## src/rtl/data_path.sv

```systemverilog
// data_path: register file (PC, MAR, IR, A, B, CCR), the two internal buses
// and the 8-bit ALU of the 8-bit computer. It has no sequencing of its own and
// simply executes the strobes that control_unit issues each cycle.
module data_path #(
   parameter logic [7:0] RESET_PC = 8'h00
) (
   input  logic       Clk,
   input  logic       Reset,
   input  logic       IR_Load,
   input  logic       MAR_Load,
   input  logic       PC_Load,
   input  logic       PC_Inc,
   input  logic       A_Load,
   input  logic       B_Load,
   input  logic       CCR_Load,
   input  logic [2:0] ALU_Sel,
   input  logic [1:0] Bus1_Sel,
   input  logic [1:0] Bus2_Sel,
   input  logic [7:0] from_memory,
   output logic [7:0] address,
   output logic [7:0] to_memory,
   output logic [7:0] IR,
   output logic [3:0] CCR_Result
);

   typedef struct packed {
      logic n;
      logic z;
      logic v;
      logic c;
   } flags_t;

   logic [7:0] pc, mar, ir_q, a_q, b_q;
   flags_t     ccr;
   logic [7:0] bus1, bus2, alu_r;
   logic [8:0] sum9;
   flags_t     alu_f;

   // Bus1 source select; also the ALU X operand and the memory write data
   always_comb begin
      bus1 = 8'h00;
      case (Bus1_Sel)
         2'b00:   bus1 = pc;
         2'b01:   bus1 = a_q;
         2'b10:   bus1 = b_q;
         default: bus1 = 8'h00;
      endcase
   end

   // Bus2 source select; feeds every register load
   always_comb begin
      bus2 = 8'h00;
      case (Bus2_Sel)
         2'b00:   bus2 = alu_r;
         2'b01:   bus2 = bus1;
         2'b10:   bus2 = from_memory;
         default: bus2 = 8'h00;
      endcase
   end

   // ALU: X = Bus1, Y = B; N and Z are derived from the result for every op
   always_comb begin
      sum9    = 9'd0;
      alu_r   = 8'h00;
      alu_f   = '0;
      case (ALU_Sel)
         3'b000: begin
            sum9    = {1'b0, bus1} + {1'b0, b_q};
            alu_r   = sum9[7:0];
            alu_f.c = sum9[8];
            alu_f.v = (bus1[7] == b_q[7]) && (alu_r[7] != bus1[7]);
         end
         3'b001: begin
            sum9    = {1'b0, bus1} - {1'b0, b_q};
            alu_r   = sum9[7:0];
            alu_f.c = (bus1 < b_q);
            alu_f.v = (bus1[7] != b_q[7]) && (alu_r[7] != bus1[7]);
         end
         3'b010: alu_r = bus1 & b_q;
         3'b011: alu_r = bus1 | b_q;
         3'b100: alu_r = ~bus1;
         3'b101: begin
            alu_r   = bus1 + 8'd1;
            alu_f.v = (bus1 == 8'h7F);
            alu_f.c = (bus1 == 8'hFF);
         end
         3'b110: begin
            alu_r   = bus1 - 8'd1;
            alu_f.v = (bus1 == 8'h80);
            alu_f.c = (bus1 == 8'h00);
         end
         default: alu_r = bus1;
      endcase
      alu_f.n = alu_r[7];
      alu_f.z = (alu_r == 8'h00);
   end

   // Program counter: load beats increment, increment wraps naturally
   always_ff @(posedge Clk) begin
      if (Reset)        pc <= RESET_PC;
      else if (PC_Load) pc <= bus2;
      else if (PC_Inc)  pc <= pc + 8'd1;
   end

   // General registers: each loads Bus2 on its own strobe, otherwise holds
   always_ff @(posedge Clk) begin
      if (Reset) begin
         mar  <= 8'h00;
         ir_q <= 8'h00;
         a_q  <= 8'h00;
         b_q  <= 8'h00;
      end else begin
         if (MAR_Load) mar  <= bus2;
         if (IR_Load)  ir_q <= bus2;
         if (A_Load)   a_q  <= bus2;
         if (B_Load)   b_q  <= bus2;
      end
   end

   // Condition codes capture the flags of this cycle's ALU operation
   always_ff @(posedge Clk) begin
      if (Reset)         ccr <= '0;
      else if (CCR_Load) ccr <= alu_f;
   end

   assign address    = mar;
   assign to_memory  = bus1;
   assign IR         = ir_q;
   assign CCR_Result = ccr;

endmodule

```

## config.mk

```make
export PLATFORM = ihp-sg13g2
export DESIGN_NAME = data_path
export DESIGN_NICKNAME = d
export VERILOG_FILES = /design/src/rtl/data_path.sv
export SDC_FILE = /design/constraint.sdc
export NUM_CORES = 1
export LEC_CHECK = 0
export ABC_AREA = 0
export BUFFER_PORTS_ARGS = -buffer_cell sg13g2_buf_4
export CAP_MARGIN = 20
export CORE_MARGIN = 24
export CORE_UTILIZATION = 50
export CTS_BUF_LIST = sg13g2_buf_16
export CTS_CLUSTER_SIZE = 7
export DETAILED_ROUTE_END_ITERATION = 6
export HOLD_SLACK_MARGIN = 0.06
export PLACE_DENSITY = 0.69
export SETUP_SLACK_MARGIN = 0.15
export SYNTH_ARGS = -nofsm -noshare
export SYNTH_HDL_FRONTEND = slang
export SYNTH_SLANG_ARGS = --single-unit
```

## constraint.sdc

```tcl
create_clock -name Clk -period 1.6 [get_ports Clk]
set_input_delay 0.16 -clock Clk [delete_from_list [all_inputs] [get_ports Clk]]
set_output_delay 0.16 -clock Clk [all_outputs]
set_load 0.03 [all_outputs]
```

Word-level counts from Yosys, hierarchy flattened
Index checks and enable logic that the tools add are counted.

Bits in registers: 44. Bits of input ports: 24. Output and inout bits: 28.

$add $sub $neg: 5. Magnitude comparators: 1. Equality and inequality tests: 17. Muxes and demuxes: 6. Bitwise gates (word level): 3. Reductions and logical operators: 8.

Operators by type and width (count): 8-bit one-hot mux with 7 select lines (1); 8-bit one-hot mux with 3 select lines (2); 8-bit by 1-bit adder with 8-bit output (second input constant) (2); 8-bit equality test (second input constant) (2); 8-bit logical NOT (2); 8-bit two-way mux (2); 8-bit by 8-bit adder with 9-bit output (1); 3-bit equality test (second input constant) (3); 8-bit bitwise AND (1); 8-bit by 7-bit equality test with 1-bit output (second input constant) (1); 8-bit < comparator (1); 8-bit inverter (1); 8-bit OR (1); 2-bit one-hot mux with 4 select lines (1); 8-bit by 1-bit subtractor with 8-bit output (second input constant) (1); 8-bit subtractor (1); 3-bit by 2-bit equality test with 1-bit output (second input constant) (2); 2-bit by 1-bit equality test with 1-bit output (second input constant) (2); 2-bit equality test (second input constant) (2); 2-bit logical NOT (2); 3-bit by 1-bit equality test with 1-bit output (second input constant) (1); 3-bit logical NOT (1); 1-bit != test (3); 1-bit logical AND (2); 2 further kinds (2).

Longest topological paths before layout
Gate-level depths: netlist of the first run.

Word-level depth: 6. Mapped depth: 14. Gate-level depth less buffers: 10.

Worst setup path after synthesis of the first run
Ideal clock, no wire load.

Kind: input to register. Start point: input port Bus1_Sel[0]. End point: register b_q[6]. Library setup time: 0.129 ns. Arrival time: 1.640 ns. Slack: -0.169 ns. Stages: 12. Path buffers: 2. Path through: buf_16 nor2b_2 a22oi_1 buf_2 inv_1 nand3_1 a22oi_1 mux4_1 and4_1 nand3_1 a22oi_1 a21oi_1.

Word-level cells in the longest chain between the ends: 5. Elaborated cells on any way between the ends: 13. Classes of those cells: 4 x add/sub; 2 x eq/ne; 3 x mux; 3 x bitwise; 1 x reduce/logical.

RTL lines: from (decl) (RTL line 17) `input logic [1:0] Bus1_Sel,`; 2-bit equality test, or another cell as far along (RTL line 42) `case (Bus1_Sel)`; 8-bit one-hot mux with 3 select lines * (RTL line 42); named net to_memory[1] (RTL line 21) `output logic [7:0] to_memory,`; 8-bit by 1-bit subtractor with 8-bit output, or another cell as far along (RTL line 88) `alu_r = bus1 - 8'd1;`; 8-bit one-hot mux with 7 select lines * (RTL line 66) `case (ALU_Sel)`; 8-bit one-hot mux with 3 select lines * (RTL line 53) `case (Bus2_Sel)`; to (signal assigned) (RTL line 116) `if (B_Load) b_q <= bus2;`; to (decl) (RTL line 33) `logic [7:0] pc, mar, ir_q, a_q, b_q;`.

Mark *: on every way through the listed nets, which the timed path passes. The rest lies on a longest branch. A chain may end at the register's enable or synchronous reset.

Worst setup path in the final report of the first run
Start point: register pc[1]. End point: register pc[6].

Word-level cells in the longest chain between the ends: 5. Elaborated cells on any way between the ends: 10. Classes of those cells: 5 x add/sub; 5 x mux.

RTL lines: from (decl) (RTL line 33); from (signal assigned) (RTL line 101) `else if (PC_Load) pc <= bus2;`; from (signal assigned) (RTL line 102) `else if (PC_Inc) pc <= pc + 8'd1;`; 8-bit one-hot mux with 3 select lines (RTL line 42); 8-bit by 1-bit subtractor with 8-bit output, or another cell as far along (RTL line 88); 8-bit one-hot mux with 7 select lines (RTL line 66); 8-bit one-hot mux with 3 select lines (RTL line 53); 8-bit two-way mux * (RTL line 101).

Every way passes the cells marked *; elsewhere a longest branch is shown, timed or not. The select of a mux whose other input is x is not followed.

==> metrics, run 1 <==
synthesis-stage register bit count 44; min-delay src Reset; max-fanout violation count 0; Worst setup EP type flop; Initial Util 51.9%; peak supply drop 6.55 mV; depth of the worst register-to-register path 14; register-to-register setup slack -0.39 ns; Comb pwr share roughly 28%; tap cells 0; Iter 0 DRT Violations 522; row count 32; Critical Setup Path Class reg2reg; switch share 24.8%; CP Launch Type flop; Worst-Margin Slew 0.296 ns; setup TNS -13.26 ns; Residual DRC 0; Achievable Freq 503 MHz; Setup WS post-layout -0.387 ns; die area 30000 sq um; Fin Clk Skew about 0.0014 ns; number of global-route vias before repair approximately 5600; worst hold stages 2; max-slew violations 0; Clk Latency, worst-skew pair 0.16 ns; largest net degree at the start of global routing 9; first-pass GRT wire length about 36000 um; core area 15100 sq um; Sink Count 44; P&R area growth vs syn 47.2%; Pre-antenna DRT Iters 5; DP Worst Slack -0.680 ns; Hold EP b_q[0]$_SDFFE_PP0P_; Die Span X 173 um; Avg Inst Size Synth 12.9 sq um; Period minus WS final between 1.5 and 2 ns; Worst EP arrival 2.02 ns; total global-route track usage 10.1%; sequential share of the synthesized area 27.5%; Rel. slew slack 88.2%; worst r2r src pc[1]$_SDFFE_PP0P_; Tot Pwr 3.86 mW; Int Pwr 2.90 mW; Reg power frac 42.0%; Power Dens Cells 335 nW/um^2; CTS buffer count 9; Worst-path clk slew 0.02 ns; final wirelength roughly 23000 um; Syn Inst Count 606; Reg-to-Reg End pc[6]$_SDFFE_PP0P_; Final Hold Vio Count 0; failing checks negative setup slack; Synth Warn # 1; Switch Pwr ~0.96 mW; routed vias 5852; P_leak about 320 nW; most frequent cells in the layout buf_1, o21ai_1, buf_4; CTS tree built; share of cells above drive strength 1 20.3%; MaxCap Viol Count 0; most common library cell in the layout ignoring fill and taps buf_1; WL Metal3 between 9000 and 10000 um; design area 11500 sq um; Clock Path Buffers 2; Post-DP Area ~10000 sq um; Nets roughly 960; Max Used Layer Metal5; Post-synth top flop dfrbpq_1; ant diodes 0; I/O Buffers 51; dpl hpwl 18500 um; Mapped Area 7830 sq um; fill count 685; Avg WL per Cell 24.8 um; CP Max Fanout 5; post-route ant nets 0; class of the most critical hold timing path in2reg; RSZ-0062 raised after global routing yes; fin crit share 124%; vias per cell 6.22; GR Overflow Total 0; io pins 52; CTS H-tree lvls 3; wire length on Metal2 11500 um; status finished, violations left; Critical Path RT 1.63 ns; post-synth cell types 41; Final setup viols 44; Die Height 173 um; clock power share 30.2%; RD Place Congestion 0.523; antenna violations before repair 0; Metal4 routed WL 2080 um; clock root cell buf_16
==> logic make-up (layout without fill, tap and decap cells) <==
| group | Yosys count | in the layout | share of synthesized area, % |
|---|---|---|---|
| AND/OR/NAND/NOR | 230 | 230 | 26.8 |
| AO/OA/AOI/OAI | 197 | 197 | 25.9 |
| buffers and inverters | 86 | 378 | 9.18 |
| flip-flops | 44 | 44 | 27.5 |
| multiplexers | 30 | 30 | 7.23 |
| XOR/XNOR | 18 | 18 | 3.34 |
| other | 1 | 44 | 0.0927 |
==> flip-flops by register name, summed over array words and instances (netlist names) <==
register	cells
IR	8
a_q	8
address	8
pc	8
b_q	8
CCR_Result	4
==> cells in the mapped netlist (all sizes together), types with 18 or more instances <==
cell type	count	area [sq um]
a21o	19	243
a21oi	61	559
a221oi	19	276
a22oi	32	347
and2	24	218
buf	57	557
dfrbpq	44	2160
inv	29	161
mux2	29	528
nand2	44	323
nand3	19	172
nor2	44	323
nor2b	18	174
nor3	18	171
o21ai	66	599
==> what timing repair did <==
action | in CTS | in global routing
hold buffers | 0 | 0
setup buffers | 25 | 10
endpoints found under the setup margin | 46 | 47
pin swaps | 35 | 23
resized for setup | 43 | 38
==> power by group through the flow <==
stage	sequential, mW	combinational (mW)	clock (mW)
after global placement	1.63	0.922	0
after global routing	1.63	1.16	1.22
final	1.62	1.07	1.16
after floorplan	1.64	0.551	0
after CTS	1.62	1.01	1.18
after detailed placement	1.63	0.947	0
==> critical path, stage by stage, from the launching register on <==
cell      delay, ns
dfrbpq_2       0.20
buf_2          0.08
mux2_1         0.11
a22oi_1        0.12
buf_2          0.15
buf_2          0.09
nand3_1        0.07
o21ai_1        0.14
a22oi_1        0.12
mux4_1         0.24
and4_1         0.17
nand3_1        0.08
a22oi_1        0.08
buf_2          0.13
a21oi_1        0.07
==> worst max-delay path by stage <==
stage,start,end
6_report,pc[1]$_SDFFE_PP0P_,pc[6]$_SDFFE_PP0P_
5_1_grt,pc[1]$_SDFFE_PP0P_,pc[6]$_SDFFE_PP0P_
4_1_cts,pc[1]$_SDFFE_PP0P_,b_q[6]$_SDFFE_PP0P_
3_5_place_dp,Bus1_Sel[1],a_q[5]$_SDFFE_PP0P_
3_3_place_gp,Bus1_Sel[1],IR[5]$_SDFFE_PP0P_
2_1_floorplan,Bus1_Sel[1],IR[6]$_SDFFE_PP0P_
==> area by class of cell <==
| type | instances | area [sq um] | share of cell area (%) |
|---|---|---|---|
| Multi-Input combinational cell | 475 | 5240 | 45.5 |
| Timing Repair Buffer | 336 | 3180 | 27.6 |
| Sequential cell | 44 | 2160 | 18.8 |
| Clock buffer | 9 | 408 | 3.54 |
| Tie cell | 44 | 319 | 2.77 |
| Inverter | 29 | 185 | 1.61 |
| Clock inverter | 4 | 21.8 | 0.189 |
==> per-layer routing <==
| layer | GRT usage, % | vias up |
|---|---|---|
| Metal2 | 25.6 | 2669 |
| Metal3 | 15.0 | 358 |
| Metal4 | 0.932 | 10 |
| Metal5 | 0 | - |
| Metal1 | - | 2815 |
==> per-stage QoR <==
stage,instances,util [%],hold WS (ns)
after floorplan,649,-,0.311
after CTS,931,74.4,0.148
after detailed placement,893,68.9,0.306
after global routing,941,76.3,0.149
final,941,76.3,0.159
after global placement,893,68.9,0.297
(Power assumes the default switching activity.)
==> inputs of run 2 (changes only) <==
Settings changed: CELL_PAD_IN_SITES_DETAIL_PLACEMENT set to 1, CELL_PAD_IN_SITES_GLOBAL_PLACEMENT set to 2, CORE_UTILIZATION 50 to 34, PLACE_DENSITY 0.69 to 0.75.
==> run 2 against run 1 <==
Net effect:
- the run still ends with negative setup slack unresolved
- utilization shrank 23 points
- combinational power grew 7%
- global-route usage shrank 1.2 points
- sequential share of layout area shrank 0.43 points
- flip-flop and latch count is the same
- maximum frequency shrank 5.0%
- sequential power is essentially flat
==> metrics, run 2 (synthesis results as in run 1) <==
Initial Util 35.0% (was 51.9%); Nets 982 (was 963); RSZ-0062 raised after global routing yes (unchanged); CP Cell Sequence buf_8 > mux2_1 > a22oi_1 > buf_2 > nand3_1 > nor4_2 > buf_2 > nor4_2 > a221oi_1 > nand4_1 > buf_2 > or3_1 > a22oi_1 > buf_4 > a21oi_2 (was buf_2 > mux2_1 > a22oi_1 > buf_2 > buf_2 > nand3_1 > o21ai_1 > a22oi_1 > mux4_1 > and4_1 > nand3_1 > a22oi_1 > buf_2 > a21oi_1); Achievable Freq 478 MHz (was 503 MHz); Tot Pwr 3.95 mW (was 3.86 mW); setup TNS -17.45 ns (was -13.26 ns); io pins 52 (unchanged); vias per cell 5.93 (was 6.22); crit path max-delay cell type dfrbpq_2 (was mux4_1); max-slew violations 0 (unchanged); MaxCap Viol Count 0 (unchanged); antenna violations before repair 0 (unchanged); Power Dens Cells 334 nW/um^2 (was 335 nW/um^2); worst r2r src b_q[1]$_SDFFE_PP0P_ (was pc[1]$_SDFFE_PP0P_); wire length on Metal2 14600 um (was 11500 um); Avg WL per Cell 28.0 um (was 24.8 um); Pre-antenna DRT Iters 5 (unchanged); clock root cell buf_16 (unchanged); Period minus WS final 2.09 ns (was 1.99 ns); post-route ant nets 0 (unchanged); fin crit share 131% (was 124%); RD Place Congestion 0.481 (was 0.523); failing checks negative setup slack (unchanged); sequential cell area 2170 sq um (was 2160 sq um); final wirelength 26800 um (was 23300 um); first-pass GRT wire length 40400 um (was 36200 um); largest net degree at the start of global routing 9 (unchanged); Reg-to-Reg End address[7]$_SDFFE_PP0P_ (was pc[6]$_SDFFE_PP0P_); Worst-path clk slew 0.02 ns (about the same); register-to-register setup slack -0.49 ns (was -0.39 ns); Clock Path Buffers 2 (unchanged); tap cells 0 (unchanged); class of the most critical hold timing path in2reg (unchanged); fill count 1692 (was 685); share of cells above drive strength 1 22.2% (was 20.3%); Worst EP arrival 2.13 ns (was 2.02 ns); Setup WS post-layout -0.493 ns (was -0.387 ns); Fin Clk Skew 0.00323 ns (was 0.00143 ns); core area 22400 sq um (was 15100 sq um); depth of the worst register-to-register path 15 (was 14); GR Overflow Total 0 (unchanged); CTS tree built (unchanged); ant diodes 0 (unchanged); max incr delay on CP 0.21 ns (was 0.24 ns); Worst setup EP type flop (unchanged); Die Height 200 um (was 173 um); peak supply drop 3.26 mV (was 6.55 mV); Residual DRC 0 (unchanged); Metal4 routed WL 920 um (was 2080 um); CTS buffer count 9 (unchanged); status finished, violations left (unchanged); Rel. slew slack 84.9% (was 88.2%); CTS H-tree lvls 3 (unchanged); row count 39 (was 32); routed vias 5691 (was 5852); P&R area growth vs syn 51.0% (was 47.2%); number of global-route vias before repair 5869 (was 5648); Final Hold Vio Count 0 (unchanged); CP Launch Type flop (unchanged); P_leak 625 nW (was 315 nW); most common library cell in the layout ignoring fill and taps buf_1 (unchanged); Critical Path Source b_q[1]$_SDFFE_PP0P_ (was pc[1]$_SDFFE_PP0P_); Iter 0 DRT Violations 289 (was 522); Critical Setup Path Class reg2reg (unchanged); die area 39900 sq um (was 30000 sq um); Clk Latency, worst-skew pair 0.16 ns (about the same); Hold EP b_q[0]$_SDFFE_PP0P_ (unchanged); worst hold stages 2 (unchanged); Critical Path RT 1.64 ns (was 1.63 ns); most frequent cells in the layout buf_1, o21ai_1, buf_4 (unchanged); Die Span X 200 um (was 173 um); Sink Count 44 (unchanged); min-delay src Reset (unchanged); CP most frequent cell buf_2 (unchanged); footprint of the multi-input gates 5320 sq um (was 5240 sq um); total global-route track usage 8.86% (was 10.1%); I/O Buffers 51 (unchanged); dpl hpwl 21400 um (was 18500 um); Final setup viols 44 (unchanged); CP Max Fanout 5 (unchanged); max-fanout violation count 0 (unchanged); WL Metal3 11300 um (was 9620 um); Worst-Margin Slew 0.380 ns (was 0.296 ns)
-- run 2: cell count changes in the layout (fill, tap and decap cells not counted), sizes merged --
cell / change
buf: +19
-- run 2: worst max path at each step --
stage	end
6_report	address[7]$_SDFFE_PP0P_
3_3_place_gp	address[5]$_SDFFE_PP0P_
3_5_place_dp	address[7]$_SDFFE_PP0P_
4_1_cts	CCR_Result[1]$_SDFFE_PP0P_
2_1_floorplan	IR[6]$_SDFFE_PP0P_
5_1_grt	address[7]$_SDFFE_PP0P_
-- run 2: timing repair --
item                                    in CTS  in global routing
pin swaps                                   36                 27
endpoints found under the setup margin      44                 44
setup buffers                               31                 15
hold endpoints to repair                     0                  0
hold buffers                                 0                  0
gates resized for setup                     41                 57
-- run 2: critical path: cells and delay by family, from the launching register on --
kind	cells	cell delay (ns)
mux	1	0.12
compound gates	4	0.42
simple gates	5	0.61
buf+inv	5	0.61
flops	1	0.21
-- run 2: power breakdown --
group	total [mW]	internal (mW)	switching, mW
clock network	1.18	0.824	0.356
registers	1.62	1.58	0.0403
logic	1.14	0.525	0.618
total	3.95	2.93	1.01
-- run 2: area by class of cell --
cell class	count	area share, %
multi-input cells	475	45.0
tie cells	44	2.70
repair buffers	355	28.7
flip-flops and latches	44	18.3
inverters	29	1.58
clock inverters	4	0.184
clock buffers	9	3.45
-- run 2: through the flow --
step | area, sq um | util, % | setup slack [ns] | std cells | hold WS, ns
CTS | 11400 | 51.1 | -0.420 | 945 | 0.139
finish | 11800 | 52.9 | -0.493 | 960 | 0.157
detailed placement | 10500 | 47.0 | -0.637 | 901 | 0.299
floorplan | 8310 | - | -0.0928 | 649 | 0.311
global route | 11800 | 52.9 | -0.631 | 960 | 0.138
global placement | 10500 | 47.0 | -0.606 | 901 | 0.297
-- run 2: metal layers --
| metal | global-route usage (%) | part of all wire (%) | up-vias |
|---|---|---|---|
| Metal1 | - | - | 2858 |
| Metal2 | 23.2 | 54 | 2698 |
| Metal3 | 13.3 | 42 | 135 |
| Metal4 | 0 | 3.4 | 0 |
| Metal5 | 0 | 0 | - |
==> inputs of run 3 (changes only) <==
==> constraint.sdc (replaced) <==
create_clock -name Clk -period 1.6 [get_ports Clk]
set_input_delay 0.24 -clock Clk [delete_from_list [all_inputs] [get_ports Clk]]
set_output_delay 0.24 -clock Clk [all_outputs]
set_load 0.03 [all_outputs]
==> run 3 against run 2 <==
Net effect:
- the run still ends with negative setup slack unresolved
- cell area grew 3.4%
- sequential share of layout area shrank 0.63 points
- combinational power grew 5%
- hold slack gained 0.087 ns
- global-route usage grew 0.11 points
- clock power is essentially flat
- flip-flop and latch count is the same
- critical path type unchanged
==> metrics, run 3 (synthesis results as in run 1) <==
tap cells 0 (unchanged); largest net degree at the start of global routing 9 (unchanged); CP most frequent cell buf_2 (unchanged); Int Pwr 2.98 mW (was 2.93 mW); Setup WS post-layout -0.537 ns (was -0.493 ns); Period minus WS final 2.14 ns (was 2.09 ns); class of the most critical hold timing path in2reg (unchanged); Die Span X 200 um (unchanged); worst r2r src b_q[1]$_SDFFE_PP0P_ (unchanged); GRT busiest layer Metal2 (unchanged); MaxCap Viol Count 0 (unchanged); crit path max-delay cell type dfrbpq_2 (unchanged); Switch Pwr 1.02 mW (was 1.01 mW); Iter 0 DRT Violations 401 (was 289); Worst EP arrival 2.18 ns (was 2.13 ns); Critical Path RT 1.64 ns (about the same); CP Max Fanout 5 (unchanged); final wirelength 27400 um (was 26800 um); CTS buffer count 9 (unchanged); final core occ 54.7% (was 52.9%); Achievable Freq 468 MHz (was 478 MHz); Final setup viols 44 (unchanged); share of cells above drive strength 1 20.8% (was 22.2%); Residual DRC 0 (unchanged); Critical Setup Path Class reg2reg (unchanged); dpl hpwl 21700 um (was 21400 um); Sink Count 44 (unchanged); Worst-Margin Slew 0.384 ns (was 0.380 ns); crit path to pc[7]$_SDFFE_PP0P_ (was address[7]$_SDFFE_PP0P_); clock root cell buf_16 (unchanged); depth of the worst register-to-register path 16 (was 15); Clock Path Buffers 2 (unchanged); Nets 1011 (was 982); most frequent cells in the layout buf_1, o21ai_1, buf_4 (unchanged); Fin Clk Skew 0.00376 ns (was 0.00323 ns); fin crit share 134% (was 131%); GR Overflow Total 0 (unchanged); vias per cell 5.95 (was 5.93); CTS H-tree lvls 3 (unchanged); core area 22400 sq um (unchanged); die area 39900 sq um (unchanged); clock power share 29.3% (was 29.9%); io pins 52 (unchanged); P_leak 612 nW (was 625 nW); first-pass GRT wire length 41100 um (was 40400 um); post-route ant nets 0 (unchanged); Worst setup EP type flop (unchanged); Rel. slew slack 84.7% (was 84.9%); register-to-register setup slack -0.54 ns (was -0.49 ns); failing checks negative setup slack (unchanged); GR Util Metal3 13.3% (about the same); Clk Latency, worst-skew pair 0.16 ns (about the same); routed vias 5888 (was 5691); status finished, violations left (unchanged); Final Hold Vio Count 0 (unchanged); RD Place Congestion 0.507 (was 0.481); Die Height 200 um (unchanged); antenna violations before repair 0 (unchanged); max incr delay on CP 0.22 ns (was 0.21 ns); number of global-route vias before repair 6000 (was 5869); P&R area growth vs syn 56.2% (was 51.0%); Worst-path clk slew 0.02 ns (about the same); total global-route track usage 8.97% (was 8.86%); ant diodes 0 (unchanged); CP Launch Type flop (unchanged); Metal2 Resource Use GR 23.7% (was 23.2%); RSZ-0062 raised after global routing yes (unchanged); row count 39 (unchanged); peak supply drop 10.1 mV (was 3.26 mV); GR Util Metal4 0.123% (was 0%); I/O Buffers 51 (unchanged); max-fanout violation count 0 (unchanged); CP Cell Sequence buf_8 > mux2_1 > a22oi_1 > buf_2 > nand3_1 > buf_1 > nor4_2 > buf_2 > nor4_2 > a221oi_1 > nand4_1 > buf_2 > or3_1 > a22oi_1 > buf_2 > a21oi_1 (was buf_8 > mux2_1 > a22oi_1 > buf_2 > nand3_1 > nor4_2 > buf_2 > nor4_2 > a221oi_1 > nand4_1 > buf_2 > or3_1 > a22oi_1 > buf_4 > a21oi_2); Tot Pwr 4.00 mW (was 3.95 mW); Pre-antenna DRT Iters 4 (was 5); Initial Util 35.0% (unchanged); Reg-to-Reg End pc[7]$_SDFFE_PP0P_ (was address[7]$_SDFFE_PP0P_); Critical Path Source b_q[1]$_SDFFE_PP0P_ (unchanged); Avg WL per Cell 27.7 um (was 28.0 um); Power Dens Cells 327 nW/um^2 (was 334 nW/um^2); Reg power frac 40.6% (was 41.1%); CTS tree built (unchanged); most common library cell in the layout ignoring fill and taps buf_1 (unchanged); max-slew violations 0 (unchanged); Comb pwr share 30.1% (was 29.0%); switch share 25.5% (was 25.7%)
[run 3: changes by cell type in the layout (fill, tap and decap cells not counted), moves of 4 or more]
cell     delta
a21oi_2    -17
buf_2       +4
a21oi_1    +17
buf_1      +18
buf_16      +7
[run 3: worst min-delay path by stage]
| stage | depth (start not counted) | startpoint | endpoint | slack (ns) |
|---|---|---|---|---|
| after CTS | 2 | Reset | pc[0]$_SDFFE_PP0P_ | 0.22 |
| after floorplan | 2 | a_q[7]$_SDFFE_PP0P_ | a_q[7]$_SDFFE_PP0P_ | 0.31 |
| after detailed placement | 2 | CCR_Result[2]$_SDFFE_PP0P_ | CCR_Result[2]$_SDFFE_PP0P_ | 0.31 |
| final | 2 | Reset | b_q[0]$_SDFFE_PP0P_ | 0.24 |
| after global routing | 2 | Reset | pc[0]$_SDFFE_PP0P_ | 0.22 |
| after global placement | 2 | CCR_Result[2]$_SDFFE_PP0P_ | CCR_Result[2]$_SDFFE_PP0P_ | 0.30 |
[run 3: power groups by stage]
stage                     logic [mW]  registers (mW)  clock network (mW)
after floorplan                0.550            1.64                   0
final                           1.20            1.62                1.17
after global routing            1.30            1.63                1.23
after global placement         0.983            1.63                   0
after CTS                       1.10            1.62                1.19
after detailed placement        1.02            1.63                   0
[run 3: final cells by class]
type / instances / area (sq um)
fillers: 1652 / 10100
multi-input cells: 475 / 5230
repair buffers: 384 / 3890
flip-flops and latches: 44 / 2160
clock buffers: 9 / 408
tie cells: 44 / 319
inverters: 29 / 187
clock inverters: 4 / 21.8
[run 3: worst max-delay path, delay by kind of cell, from the launching register on]
family / cells / cell delay, ns
flops: 1 / 0.22
buf+inv: 6 / 0.71
mux: 1 / 0.11
simple gates: 5 / 0.56
compound gates: 4 / 0.39
[run 3: layer usage]
| layer | vias to the layer above | wire length, um |
|---|---|---|
| Metal5 | - | 0 |
| Metal4 | 0 | 1130 |
| Metal3 | 159 | 11300 |
| Metal2 | 2809 | 15000 |
| Metal1 | 2920 | - |
[run 3: what timing repair did]
action                                  4_1_cts  5_1_grt
hold buffers                                  0        0
gates resized for setup                      46       55
gates cloned                                  0        0
setup buffers                                37       20
pin swaps                                    21       25
endpoints found under the hold margin         0        0
endpoints found under the setup margin       48       49
[run 3: stage by stage]
step                      cell area [sq um]  hold slack, ns  setup WS, ns  TNS, ns  instances
after floorplan                        8300           0.311        -0.173    -4.04        649
after CTS                             11700           0.220        -0.399   -13.92        969
after detailed placement              10700           0.313        -0.672   -24.38        919
final                                 12200           0.244        -0.537   -18.55        989
after global routing                  12200           0.224        -0.658   -24.25        989
after global placement                10700           0.300        -0.618   -21.91        919
